===== src/rtl/btn_debounce_repeat_if.sv =====
// Button conditioning signal bundle: raw button in, debounced level/pulse/held out.
// master = conditioning block, slave = consumer that owns the raw pin side.
interface btn_debounce_repeat_if;
  logic btn;
  logic btn_pulse;
  logic btn_level;
  logic btn_held;

  modport master (
    input  btn,
    output btn_pulse,
    output btn_level,
    output btn_held
  );

  modport slave (
    output btn,
    input  btn_pulse,
    input  btn_level,
    input  btn_held
  );
endinterface


===== src/rtl/btn_debounce_repeat.sv =====
// Push-button synchroniser, stable-time debouncer and press-pulse generator.
// Define BTN_AUTOREPEAT_EN to build the auto-repeat (REPEATING state, rp_cnt).
module btn_debounce_repeat #(
  parameter int unsigned DEBOUNCE_CYCLES = 250000,
  parameter int unsigned REPEAT_DELAY    = 12500000,
  parameter int unsigned REPEAT_PERIOD   = 2500000
) (
  input  logic                  clk,
  input  logic                  rst_n,
  btn_debounce_repeat_if.master bus
);

  // Both counters are 24 bits wide; out-of-range parameters stop elaboration.
  if (DEBOUNCE_CYCLES < 1 || DEBOUNCE_CYCLES >= (1 << 24)) begin : g_bad_debounce
    $error("btn_debounce_repeat: DEBOUNCE_CYCLES out of range 1..2^24-1");
  end
  if (REPEAT_DELAY < 1 || REPEAT_DELAY >= (1 << 24)) begin : g_bad_delay
    $error("btn_debounce_repeat: REPEAT_DELAY out of range 1..2^24-1");
  end
  if (REPEAT_PERIOD < 1 || REPEAT_PERIOD >= (1 << 24)) begin : g_bad_period
    $error("btn_debounce_repeat: REPEAT_PERIOD out of range 1..2^24-1");
  end

  localparam logic [23:0] DB_LAST = 24'(DEBOUNCE_CYCLES - 1);

  logic        btn_s0;
  logic        btn_s1;
  logic        level;
  logic [23:0] db_cnt;
  logic        toggle;
  logic        rise;
  logic        fall;

  always_ff @(posedge clk or negedge rst_n) begin
    if (!rst_n) begin
      btn_s0 <= 1'b0;
      btn_s1 <= 1'b0;
    end else begin
      btn_s0 <= bus.btn;
      btn_s1 <= btn_s0;
    end
  end

  // rise/fall mark the edge on which level flips, so the FSM reacts on that same edge.
  assign toggle = (btn_s1 != level) && (db_cnt == DB_LAST);
  assign rise   = toggle && !level;
  assign fall   = toggle && level;

  always_ff @(posedge clk or negedge rst_n) begin
    if (!rst_n) begin
      level  <= 1'b0;
      db_cnt <= '0;
    end else if (toggle) begin
      level  <= ~level;
      db_cnt <= '0;
    end else if (btn_s1 == level) begin
      db_cnt <= '0;
    end else begin
      db_cnt <= db_cnt + 24'd1;
    end
  end

`ifdef BTN_AUTOREPEAT_EN
  typedef enum logic [1:0] {RELEASED, PRESSED, REPEATING} state_t;

  localparam logic [23:0] RP_DELAY_LAST  = 24'(REPEAT_DELAY - 1);
  localparam logic [23:0] RP_PERIOD_LAST = 24'(REPEAT_PERIOD - 1);

  state_t      state;
  state_t      state_nxt;
  logic [23:0] rp_cnt;
  logic [23:0] rp_nxt;
  logic        pulse;
  logic        pulse_nxt;
  logic        held;

  always_ff @(posedge clk or negedge rst_n) begin
    if (!rst_n) begin
      state  <= RELEASED;
      rp_cnt <= '0;
      pulse  <= 1'b0;
      held   <= 1'b0;
    end else begin
      state  <= state_nxt;
      rp_cnt <= rp_nxt;
      pulse  <= pulse_nxt;
      held   <= (state_nxt == REPEATING);
    end
  end

  // A release always wins over a timer expiry on the same edge.
  always_comb begin
    state_nxt = state;
    rp_nxt    = rp_cnt;
    pulse_nxt = 1'b0;
    case (state)
      RELEASED: begin
        rp_nxt = '0;
        if (rise) begin
          state_nxt = PRESSED;
          pulse_nxt = 1'b1;
        end
      end
      PRESSED: begin
        if (fall) begin
          state_nxt = RELEASED;
          rp_nxt    = '0;
        end else if (rp_cnt == RP_DELAY_LAST) begin
          state_nxt = REPEATING;
          pulse_nxt = 1'b1;
          rp_nxt    = '0;
        end else begin
          rp_nxt = rp_cnt + 24'd1;
        end
      end
      REPEATING: begin
        if (fall) begin
          state_nxt = RELEASED;
          rp_nxt    = '0;
        end else if (rp_cnt == RP_PERIOD_LAST) begin
          pulse_nxt = 1'b1;
          rp_nxt    = '0;
        end else begin
          rp_nxt = rp_cnt + 24'd1;
        end
      end
      default: begin
        state_nxt = RELEASED;
        rp_nxt    = '0;
      end
    endcase
  end

  assign bus.btn_held = held;
`else
  typedef enum logic {RELEASED, PRESSED} state_t;

  state_t state;
  state_t state_nxt;
  logic   pulse;
  logic   pulse_nxt;

  always_ff @(posedge clk or negedge rst_n) begin
    if (!rst_n) begin
      state <= RELEASED;
      pulse <= 1'b0;
    end else begin
      state <= state_nxt;
      pulse <= pulse_nxt;
    end
  end

  always_comb begin
    state_nxt = state;
    pulse_nxt = 1'b0;
    case (state)
      RELEASED: begin
        if (rise) begin
          state_nxt = PRESSED;
          pulse_nxt = 1'b1;
        end
      end
      PRESSED: begin
        if (fall) state_nxt = RELEASED;
      end
    endcase
  end

  assign bus.btn_held = 1'b0;
`endif

  assign bus.btn_pulse = pulse;
  assign bus.btn_level = level;

endmodule


===== src/flat_wrapper.sv =====
// flat-port wrapper written by rule: the top's interface ports become plain ports
module btn_debounce_repeat_flat 
#(
  parameter int unsigned DEBOUNCE_CYCLES = 250000,
  parameter int unsigned REPEAT_DELAY    = 12500000,
  parameter int unsigned REPEAT_PERIOD   = 2500000
)
  (clk, rst_n, bus_btn, bus_btn_pulse, bus_btn_level, bus_btn_held);
  btn_debounce_repeat_if bus_i ();
  input  logic clk;
  input  logic rst_n;
  input wire logic [$bits(bus_i.btn)-1:0] bus_btn;
  output wire logic [$bits(bus_i.btn_pulse)-1:0] bus_btn_pulse;
  output wire logic [$bits(bus_i.btn_level)-1:0] bus_btn_level;
  output wire logic [$bits(bus_i.btn_held)-1:0] bus_btn_held;
  assign bus_i.btn = bus_btn;
  assign bus_btn_pulse = bus_i.btn_pulse;
  assign bus_btn_level = bus_i.btn_level;
  assign bus_btn_held = bus_i.btn_held;
  btn_debounce_repeat #(.DEBOUNCE_CYCLES(DEBOUNCE_CYCLES), .REPEAT_DELAY(REPEAT_DELAY), .REPEAT_PERIOD(REPEAT_PERIOD)) u_core (.clk(clk), .rst_n(rst_n), .bus(bus_i));
endmodule

===== config.mk =====
export PLATFORM = ihp-sg13g2
export DESIGN_NAME = btn_debounce_repeat_flat
export DESIGN_NICKNAME = d
export VERILOG_FILES = /design/src/rtl/btn_debounce_repeat_if.sv /design/src/rtl/btn_debounce_repeat.sv /design/src/flat_wrapper.sv
export SDC_FILE = /design/constraint.sdc
export NUM_CORES = 1
export LEC_CHECK = 0
export BUFFER_PORTS_ARGS = -buffer_cell sg13g2_buf_1
export CORE_MARGIN = 20
export CORE_UTILIZATION = 55
export CTS_CLUSTER_SIZE = 7
export DETAILED_ROUTE_END_ITERATION = 10
export PLACE_DENSITY_LB_ADDON = 0.2
export SKIP_LAST_GASP = 1
export SYNTH_ARGS = -nofsm -noshare
export SYNTH_HDL_FRONTEND = slang
export SYNTH_SLANG_ARGS = --single-unit

===== constraint.sdc =====
create_clock -name clk -period 2.25 [get_ports clk]
set_input_delay 0.225 -clock clk [delete_from_list [all_inputs] [get_ports clk]]
set_output_delay 0.225 -clock clk [all_outputs]
set_load 0.05 [all_outputs]

==> key figures, run 1 <==
Status
  – Status: finished clean

Layout
  – Area Growth Syn to Fin: 5.865%
  – Share of cells above drive strength 1: 0.06289
  – Fin cells: 159
  – Most common cell after layout, fill and taps aside: dfrbpq_1
  – Inserted Diodes: 0
  – Commonest non-fill, non-tap cells in the layout: dfrbpq_1, nor2_1, xor2_1
  – Nets: 161

Timing
  – Final Critical Period: 1.454 ns
  – Clk_skew: 0.005816 ns
  – FMAX: 0.6879 GHz
  – Min Hold Slack: 0.06991 ns
  – Max Slew Vio Count: 0
  – Max-fanout violation count: 0
  – Worst-margin pin slew: 0.3747 ns
  – RSZ-0062 raised after global routing: no
  – Final TNS setup: 0 ns
  – Final period utilization: 0.6461
  – Final Setup Violations: 0
  – Fin. Hold Viols: 0
  – Slew HR: 0.8506

Critical path
  – CP Data Arrival Time: 1.56 ns
  – Critical Path RT: 2.36 ns
  – Critical Path End Type: flop
  – Worst path cell trace: nand4_1, nor4_2, nand3_1, xor2_1, nor2_1
  – Max incr delay on CP: 0.40 ns
  – Crit path max fanout: 8
  – CP top delay family: simple AND/OR/NAND/NOR gates
  – Crit path kind: flop to flop
  – WP buf/inv: 0
  – Crit start category: flop
  – Slowest library cell on the worst path: nor4_2

CTS
  – Worst-skew pair later-pin latency: 0.23 ns
  – Post-CTS sizing: 0
  – Total CTS buffers: 9
  – Clock sink count: 29
  – Post-CTS setup buffers: 0
  – Bufs on Longest Clock Path: 2
  – Clock slew at reported path FFs: 0.05 ns
  – Htree depth: 3
  – Root buffer cell: buf_2
  – CTS tree: built
  – Post-CTS Hold Buffers: 0

Floorplanning
  – Site Rows: 17
  – Core ar.: 4349 sq um
  – Num tapcells: 0
  – I/O pin count: 6
  – Chip width: 107.9 microns
  – Die area: 11,640 sq um
  – Die Span Y: 107.9 microns
  – Initial Utilization: 0.5832

Drt
  – DR WL/cell: 23.36 microns
  – DRT antenna net count: 0
  – Routed vias: 1,045
  – Total Wirelength: 3.714 mm
  – DRC marker count from the first detailed-route iteration: 45
  – Drt first pass iters: 4
  – DRC Markers: 0
  – Via density: 6.572

Worst hold path
  – Worst Hold Class: input pin to flop

Place
  – Port-buffer cells: 4
  – Dpl cells: 147
  – Dpl hpwl: 2.738 mm
  – Final GP Congestion: 0.4828

Power and ir drop
  – Pleak: 110.9 nW
  – Power Dens Cells: 343.5 nW/um^2
  – Total power after layout: 922.5 uW
  – VDD IR-drop max: 1713 uV

Global routing
  – First-pass GRT wire length: 6.264 mm
  – Largest net degree at the start of global routing: 9
  – Number of global-route vias before repair: 1,046
  – Grt ovf: 0
  – Initial antenna violation count: 0
  – Global-route usage over all layers: 0.05266

Logic synthesis
  – Yosys warning total: 1
  – Sequential share of the synthesized area: 0.5601
  – Post-Syn Area per Cell: 18.12 sq um
  – #FFs+latches synth: 29
  – Syn Nets: 143
  – Post-synthesis instance area: 2537 sq um
  – Yosys cell types: 19
  – Dominant synthesized flop cell: dfrbpq_1
  – Synth Instances: 140

Job
  – Max-cap viol count: 0
[cell families (layout without fill, tap and decap cells)]
logic type | count (synthesis) | after routing | synth area share
compound gates | 3 | 3 | 0.01073
flops | 29 | 29 | 0.5601
simple gates | 77 | 77 | 0.2740
buf+inv | 6 | 25 | 0.01502
other cells | 1 | 1 | 0.002861
xor+xnor | 24 | 24 | 0.1373
[path summary, 6_finish.rpt]
| check | slack [ns] | endpoint | startpoint | cells past startpoint |
|---|---|---|---|---|
| min reg2reg | 0.20 | u_core.btn_s1 | u_core.btn_s0 | 0 |
| min in group asynchronous | 0.26 | u_core.db_cnt[20] | rst_n | 1 |
| max in group asynchronous | 1.49 | u_core.db_cnt[12] | rst_n | 3 |
| max | 0.80 | u_core.db_cnt[22] | u_core.db_cnt[1] | 5 |
| min | 0.07 | u_core.btn_s0 | bus_btn | 1 |
| max reg2reg | 0.80 | u_core.db_cnt[22] | u_core.db_cnt[1] | 5 |
[state kept, by name, indices dropped and copies added, names as in the netlist]
name / count
u_core.state: 1
u_core.db_cnt: 24
u_core.bus.btn_level: 1
u_core.btn_s1: 1
u_core.bus.btn_pulse: 1
u_core.btn_s0: 1
[cell type report]
class | instances | area [sq um]
clock buffers | 9 | 81.65
clock inverters | 3 | 16.33
fillers | 234 | 1664
inverters | 3 | 16.33
multi-input cells | 104 | 1070
flip-flops and latches | 29 | 1421
tie cells | 1 | 7.258
repair buffers | 10 | 72.58
[power by group]
part / internal, mW / switching, mW / total, mW
Clock: 0.0821 / 0.118 / 0.201
Combinational: 0.00501 / 0.0139 / 0.0189
Sequential: 0.699 / 0.00402 / 0.703
[cells in the mapped netlist, types with 3 or more instances]
library cell  instances  area share
dfrbpq_1             29        0.56
nor2_1               26       0.074
xor2_1               15       0.086
nand2_1              11       0.031
nand3_1              10       0.036
nand4_1               9       0.039
xnor2_1               9       0.052
nor4_1                8       0.034
nor3_1                5       0.018
and4_1                3       0.017
buf_1                 3      0.0086
inv_1                 3      0.0064
[worst reg2reg max path: cells and delay by family (launching register included)]
family | cells | stage delay, ns
flip-flops | 1 | 0.23
XOR/XNOR | 1 | 0.14
AND/OR/NAND/NOR | 4 | 0.96
[metrics by stage]
step / cell area, sq um / worst slack [ns] / utilization
4_1_cts: 2685 / 0.8130 / 0.6174
3_3_place_gp: 2587 / 0.9284 / 0.5949
6_report: 2685 / 0.7964 / 0.6174
5_1_grt: 2685 / 0.6568 / 0.6174
3_5_place_dp: 2587 / 0.8322 / 0.5949
2_1_floorplan: 2537 / 1.018 / -
[routing by layer]
metal / wire [microns] / up-vias / track usage / part of all wire
Metal1: - / 546 / - / -
Metal2: 1957 / 477 / 0.1314 / 0.53
Metal3: 1654 / 22 / 0.08484 / 0.45
Metal4: 102 / 0 / 0 / 0.027
Metal5: 0 / - / 0 / 0
(Power assumes the default switching activity.)
==> run 2: changes to the inputs <==
==> constraint.sdc (replaced) <==
create_clock -name clk -period 1.4 [get_ports clk]
set_input_delay 0.14 -clock clk [delete_from_list [all_inputs] [get_ports clk]]
set_output_delay 0.14 -clock clk [all_outputs]
set_load 0.05 [all_outputs]
==> run 2 against run 1 <==
Sequential cell count unchanged. Clock skew increased by 0.0083 ns. Die area unchanged. Via count increased by 3.8%. Wire length increased by 7.6%. Sequential share of layout area decreased by 2.0 points. Utilization increased by 2.4 points. Count of clock-buffer cells in the layout unchanged. Fmax increased by 11%. Worst setup slack got worse by 0.70 ns. Design area increased by 3.9%.
==> key figures, run 2 (synthesis results as in run 1) <==
CTS
  – Worst-skew pair later-pin latency: 0.24 ns
  – Htree depth: 3
  – Bufs on Longest Clock Path: 2
  – Total CTS buffers: 9
  – Clock sink count: 29
  – Clock slew at reported path FFs: 0.05 ns
  – CTS tree: built
  – Root buffer cell: buf_2

Critical path
  – R2R Path End: u_core.db_cnt[16]
  – Max incr delay on CP: 0.24 ns
  – CP Data Arrival Time: 1.42 ns
  – Slowest library cell on the worst path: dfrbpq_1
  – Crit path kind: flop to flop
  – FF-to-FF setup slack: 0.09 ns
  – CP top delay family: simple AND/OR/NAND/NOR gates
  – Crit start category: flop
  – Critical Path End Type: flop
  – Reg2reg start: u_core.db_cnt[5]
  – Stages on the worst setup path: 5
  – WP buf/inv: 0
  – Critical Path RT: 1.51 ns
  – R2r worst-path depth: 5
  – Crit path max fanout: 7
  – Worst path cell trace: nor4_1, nand4_1, nor3_1, or2_1, nor2_1

Layout
  – Most common cell after layout, fill and taps aside: dfrbpq_1
  – Fin cells: 169
  – Area Growth Syn to Fin: 10.01%
  – Multi-input logic area: 1092 sq um
  – Post-layout util: 0.6416
  – Register Area: 1421 sq um
  – Nets: 171
  – Max reg flops: 24
  – Inserted Diodes: 0
  – Most flops, register: u_core.db_cnt
  – Share of cells above drive strength 1: 0.07692
  – # fillers: 208
  – Commonest non-fill, non-tap cells in the layout: dfrbpq_1, nor2_1, buf_1

Drt
  – DR WL/cell: 23.64 microns
  – WL Metal4: 182 microns
  – DRC Markers: 0
  – DRC marker count from the first detailed-route iteration: 75
  – Drt first pass iters: 4
  – Routed vias: 1,085
  – Total Wirelength: 3.995 mm
  – Metal3 WL: 1.689 mm
  – WL Metal2: 2.123 mm
  – Via density: 6.420
  – DRT antenna net count: 0

Place
  – Port-buffer cells: 4
  – Final GP Congestion: 0.4832
  – Dpl cells: 154
  – Dpl hpwl: 3.046 mm

Floorplanning
  – Num tapcells: 0
  – Core ar.: 4349 sq um
  – Die area: 11,640 sq um
  – Die Span Y: 107.9 microns
  – Chip width: 107.9 microns
  – Site Rows: 17
  – I/O pin count: 6
  – Initial Utilization: 0.5832

Global routing
  – Global-route usage over all layers: 0.05470
  – Grt ovf: 0
  – Initial antenna violation count: 0
  – Largest net degree at the start of global routing: 9
  – First-pass GRT wire length: 6.501 mm
  – Number of global-route vias before repair: 1,052

Power and ir drop
  – VDD IR-drop max: 3776 uV
  – Total power after layout: 1.483 mW
  – Pleak: 109.4 nW
  – Power Dens Cells: 531.5 nW/um^2

Timing
  – Final TNS setup: 0 ns
  – Min Hold Slack: 0.1995 ns
  – Max Slew Vio Count: 0
  – Fin. Hold Viols: 0
  – FMAX: 0.7657 GHz
  – RSZ-0062 raised after global routing: yes
  – Final Critical Period: 1.306 ns
  – Final Setup Violations: 0
  – Max-fanout violation count: 0
  – Worst-margin pin slew: 0.2242 ns
  – Slew HR: 0.9106
  – Clk_skew: 0.01408 ns
  – Final period utilization: 0.9328

Status
  – Status: finished clean

Worst hold path
  – Worst Hold Class: flop to flop
  – Worst hold path endpoint: u_core.btn_s1
  – Hold path depth: 0
  – Hold path startpoint: u_core.btn_s0

Job
  – Max-cap viol count: 0
## run 2: routing by layer
metal   vias to the layer above  part of all wire  track usage
Metal1                      564                 -            -
Metal3                       37              0.42      0.08258
Metal4                        0             0.046    0.0004294
Metal2                      484              0.53       0.1434
Metal5                        -                 0            0
## run 2: stage by stage
| step | worst slack, ns | instance area, sq um |
|---|---|---|
| after floorplan | 0.1684 | 2537 |
| after global placement | 0.1316 | 2638 |
| after detailed placement | 0.1005 | 2638 |
| after CTS | 0.07906 | 2752 |
| after global routing | -0.007774 | 2791 |
| final | 0.09407 | 2791 |
## run 2: what timing repair did
item | 4_1_cts | 5_1_grt
gates resized for setup | 0 | 2
setup buffers | 0 | 2
hold endpoints to repair | 1 | 0
setup endpoints to repair | 0 | 3
hold buffers | 1 | 0
## run 2: worst max path at each step
stage | start | end | slack [ns]
finish | u_core.db_cnt[5] | u_core.db_cnt[16] | 0.09
detailed placement | u_core.db_cnt[4] | u_core.db_cnt[23] | 0.10
global route | u_core.db_cnt[0] | u_core.db_cnt[9] | -0.008
global placement | u_core.db_cnt[0] | u_core.db_cnt[15] | 0.13
floorplan | u_core.db_cnt[0] | u_core.db_cnt[23] | 0.17
CTS | u_core.db_cnt[0] | u_core.db_cnt[15] | 0.08
## run 2: area by class of cell
cell class | instances | area share
Clock inverter | 3 | 0.005852
Clock buffer | 9 | 0.02926
Inverter | 3 | 0.005852
Sequential cell | 29 | 0.5091
Tie cell | 1 | 0.002601
Timing Repair Buffer | 20 | 0.05592
Multi-Input combinational cell | 104 | 0.3914
## run 2: worst register-to-register path, stage delays in order (launching register included)
cell,delay (ns)
dfrbpq_1,0.24
nor4_1,0.24
nand4_1,0.21
nor3_1,0.22
or2_1,0.21
nor2_1,0.07
## run 2: power breakdown
part / switching, mW / internal [mW]
sequential: 0.00667 / 1.12
clock: 0.188 / 0.132
combinational: 0.0229 / 0.00995
==> run 3: changes to the inputs <==
--- a/config.mk
+++ b/config.mk
@@ -7,11 +7,11 @@
 export LEC_CHECK = 0
 export BUFFER_PORTS_ARGS = -buffer_cell sg13g2_buf_1
 export CORE_MARGIN = 20
-export CORE_UTILIZATION = 55
+export CORE_UTILIZATION = 48
 export CTS_CLUSTER_SIZE = 7
 export DETAILED_ROUTE_END_ITERATION = 10
+export GPL_TIMING_DRIVEN = 1
 export PLACE_DENSITY_LB_ADDON = 0.2
-export SKIP_LAST_GASP = 1
 export SYNTH_ARGS = -nofsm -noshare
 export SYNTH_HDL_FRONTEND = slang
 export SYNTH_SLANG_ARGS = --single-unit
==> run 3 against run 2 <==
Sequential cell count unchanged. Worst setup slack improved by 0.019 ns. Sequential power about the same. Non-clock buffer count increased by 4. Design area increased by 2.1%. Sequential share of layout area decreased by 1.1 points. Largest power group unchanged. Critical path depth increased by 1. Clock skew decreased by 0.0066 ns. Global-route usage decreased by 0.69 points. Die area increased by 9.1%.
==> key figures, run 3 (synthesis results as in run 1) <==
Layout
  – Commonest non-fill, non-tap cells in the layout: dfrbpq_1, nor2_1, buf_1
  – Max reg flops: 24
  – Area Growth Syn to Fin: 12.37%
  – Post-layout util: 0.5780
  – Nets: 175
  – Inserted Diodes: 0
  – Most flops, register: u_core.db_cnt
  – Fin cells: 173
  – Cell area after layout: 2850 sq um
  – Most common cell after layout, fill and taps aside: dfrbpq_1
  – Share of cells above drive strength 1: 0.07514

Place
  – Setup Slack @ Placement: 0.1245 ns
  – Dpl cells: 160
  – Placed inst area: 2685 sq um
  – Final GP Congestion: 0.4800
  – Dpl hpwl: 2.844 mm
  – Port-buffer cells: 4

Power and ir drop
  – Seq pwr share: 0.702
  – Combinational power share: 0.021
  – Internal power: 1.379 mW
  – Switching share of total power: 0.1463
  – NetSw: 236.5 uW
  – Clock share of power: 0.277
  – VDD IR-drop max: 2950 uV
  – Total power after layout: 1.616 mW
  – Pleak: 142.0 nW
  – Power Dens Cells: 566.9 nW/um^2

Floorplanning
  – Num tapcells: 0
  – Site Rows: 18
  – Chip width: 112.7 microns
  – Initial Utilization: 0.5143
  – Core ar.: 4932 sq um
  – I/O pin count: 6
  – Die Span Y: 112.7 microns
  – Die area: 12,700 sq um

Critical path
  – Critical Path RT: 1.50 ns
  – Max incr delay on CP: 0.36 ns
  – R2r worst-path depth: 6
  – Worst path cell trace: nand4_1, nor4_2, buf_2, nand2_1, xor2_1, nor2_1
  – Critical Path End Type: flop
  – Slowest library cell on the worst path: nor4_2
  – Crit path kind: flop to flop
  – CP Data Arrival Time: 1.38 ns
  – Crit path max fanout: 7
  – Crit start category: flop

Timing
  – Worst-margin pin slew: 0.3454 ns
  – Final Critical Period: 1.287 ns
  – Final WS setup: 0.1135 ns
  – Fin. Hold Viols: 0
  – Slew HR: 0.8622
  – Final Setup Violations: 0
  – RSZ-0062 raised after global routing: no
  – FMAX: 0.7773 GHz
  – Max Slew Vio Count: 0
  – Min Hold Slack: 0.1903 ns
  – Max-fanout violation count: 0
  – Clk_skew: 0.007499 ns
  – Final period utilization: 0.9189
  – Final TNS setup: 0 ns

CTS
  – Clock sink count: 29
  – Htree depth: 3
  – CTS tree: built
  – Clock slew at reported path FFs: 0.04 ns
  – Total CTS buffers: 9
  – Worst-skew pair later-pin latency: 0.22 ns
  – Root buffer cell: buf_4
  – Bufs on Longest Clock Path: 2

Drt
  – DR WL/cell: 22.00 microns
  – DRC marker count from the first detailed-route iteration: 55
  – Total Wirelength: 3.806 mm
  – Drt first pass iters: 4
  – DRT antenna net count: 0
  – DRC Markers: 0
  – Via density: 6.081
  – Routed vias: 1,052

Job
  – Max-cap viol count: 0

Status
  – Status: finished clean

Global routing
  – Initial antenna violation count: 0
  – Number of global-route vias before repair: 1,071
  – First-pass GRT wire length: 6.372 mm
  – Grt ovf: 0
  – Global-route usage over all layers: 0.04778
  – Largest net degree at the start of global routing: 9

Worst hold path
  – Worst Hold Class: input pin to async pin
==> run 3: changes by cell type in the layout (fill, tap and decap cells not counted), sizes merged <==
| cell | delta |
|---|---|
| buf | +4 |
==> run 3: layout make-up <==
type / count / area (sq um)
repair buffers: 24 / 186.9
clock inverters: 3 / 16.33
multi-input cells: 104 / 1072
inverters: 3 / 16.33
clock buffers: 9 / 130.6
tie cells: 1 / 7.258
flip-flops and latches: 29 / 1421
fillers: 268 / 2081
==> run 3: timing repair <==
action / 4_1_cts / 5_1_grt
setup buffers: 0 / 0
resized for setup: 0 / 1
hold buffers: 1 / 0
endpoints found under the setup margin: 0 / 7
endpoints found under the hold margin: 1 / 0
==> run 3: power by group through the flow <==
stage / Sequential, mW / Clock [mW] / Combinational, mW
3_3_place_gp: 1.15 / 0 / 0.0320
3_5_place_dp: 1.15 / 0 / 0.0330
6_report: 1.13 / 0.447 / 0.0345
5_1_grt: 1.13 / 0.494 / 0.0388
4_1_cts: 1.13 / 0.455 / 0.0348
2_1_floorplan: 1.15 / 0 / 0.0147
==> run 3: worst paths after layout <==
| path | slack [ns] | endpoint | startpoint |
|---|---|---|---|
| min in group clk | 0.19 | u_core.btn_s1 | u_core.btn_s0 |
| max in group asynchronous | 0.75 | u_core.db_cnt[12] | rst_n |
| max reg2reg | 0.11 | u_core.db_cnt[17] | u_core.db_cnt[9] |
| max | 0.11 | u_core.db_cnt[17] | u_core.db_cnt[9] |
| min | 0.19 | u_core.db_cnt[20] | rst_n |
| min reg2reg | 0.19 | u_core.btn_s1 | u_core.btn_s0 |
==> run 3: critical path, delay by kind of cell (launching register included) <==
family / cells / cell delay (ns)
buffers and inverters: 1 / 0.17
AND/OR/NAND/NOR: 4 / 0.67
flip-flops: 1 / 0.23
XOR/XNOR: 1 / 0.10
==> run 3: routing by layer <==
layer   GRT usage  vias to the layer above  part of all wire  wire, microns
Metal1          -                      570                 -              -
Metal2     0.1195                      464              0.53           2011
Metal3    0.07615                       18              0.45           1729
Metal4   0.001157                        0             0.017             65
Metal5          0                        -                 0              0
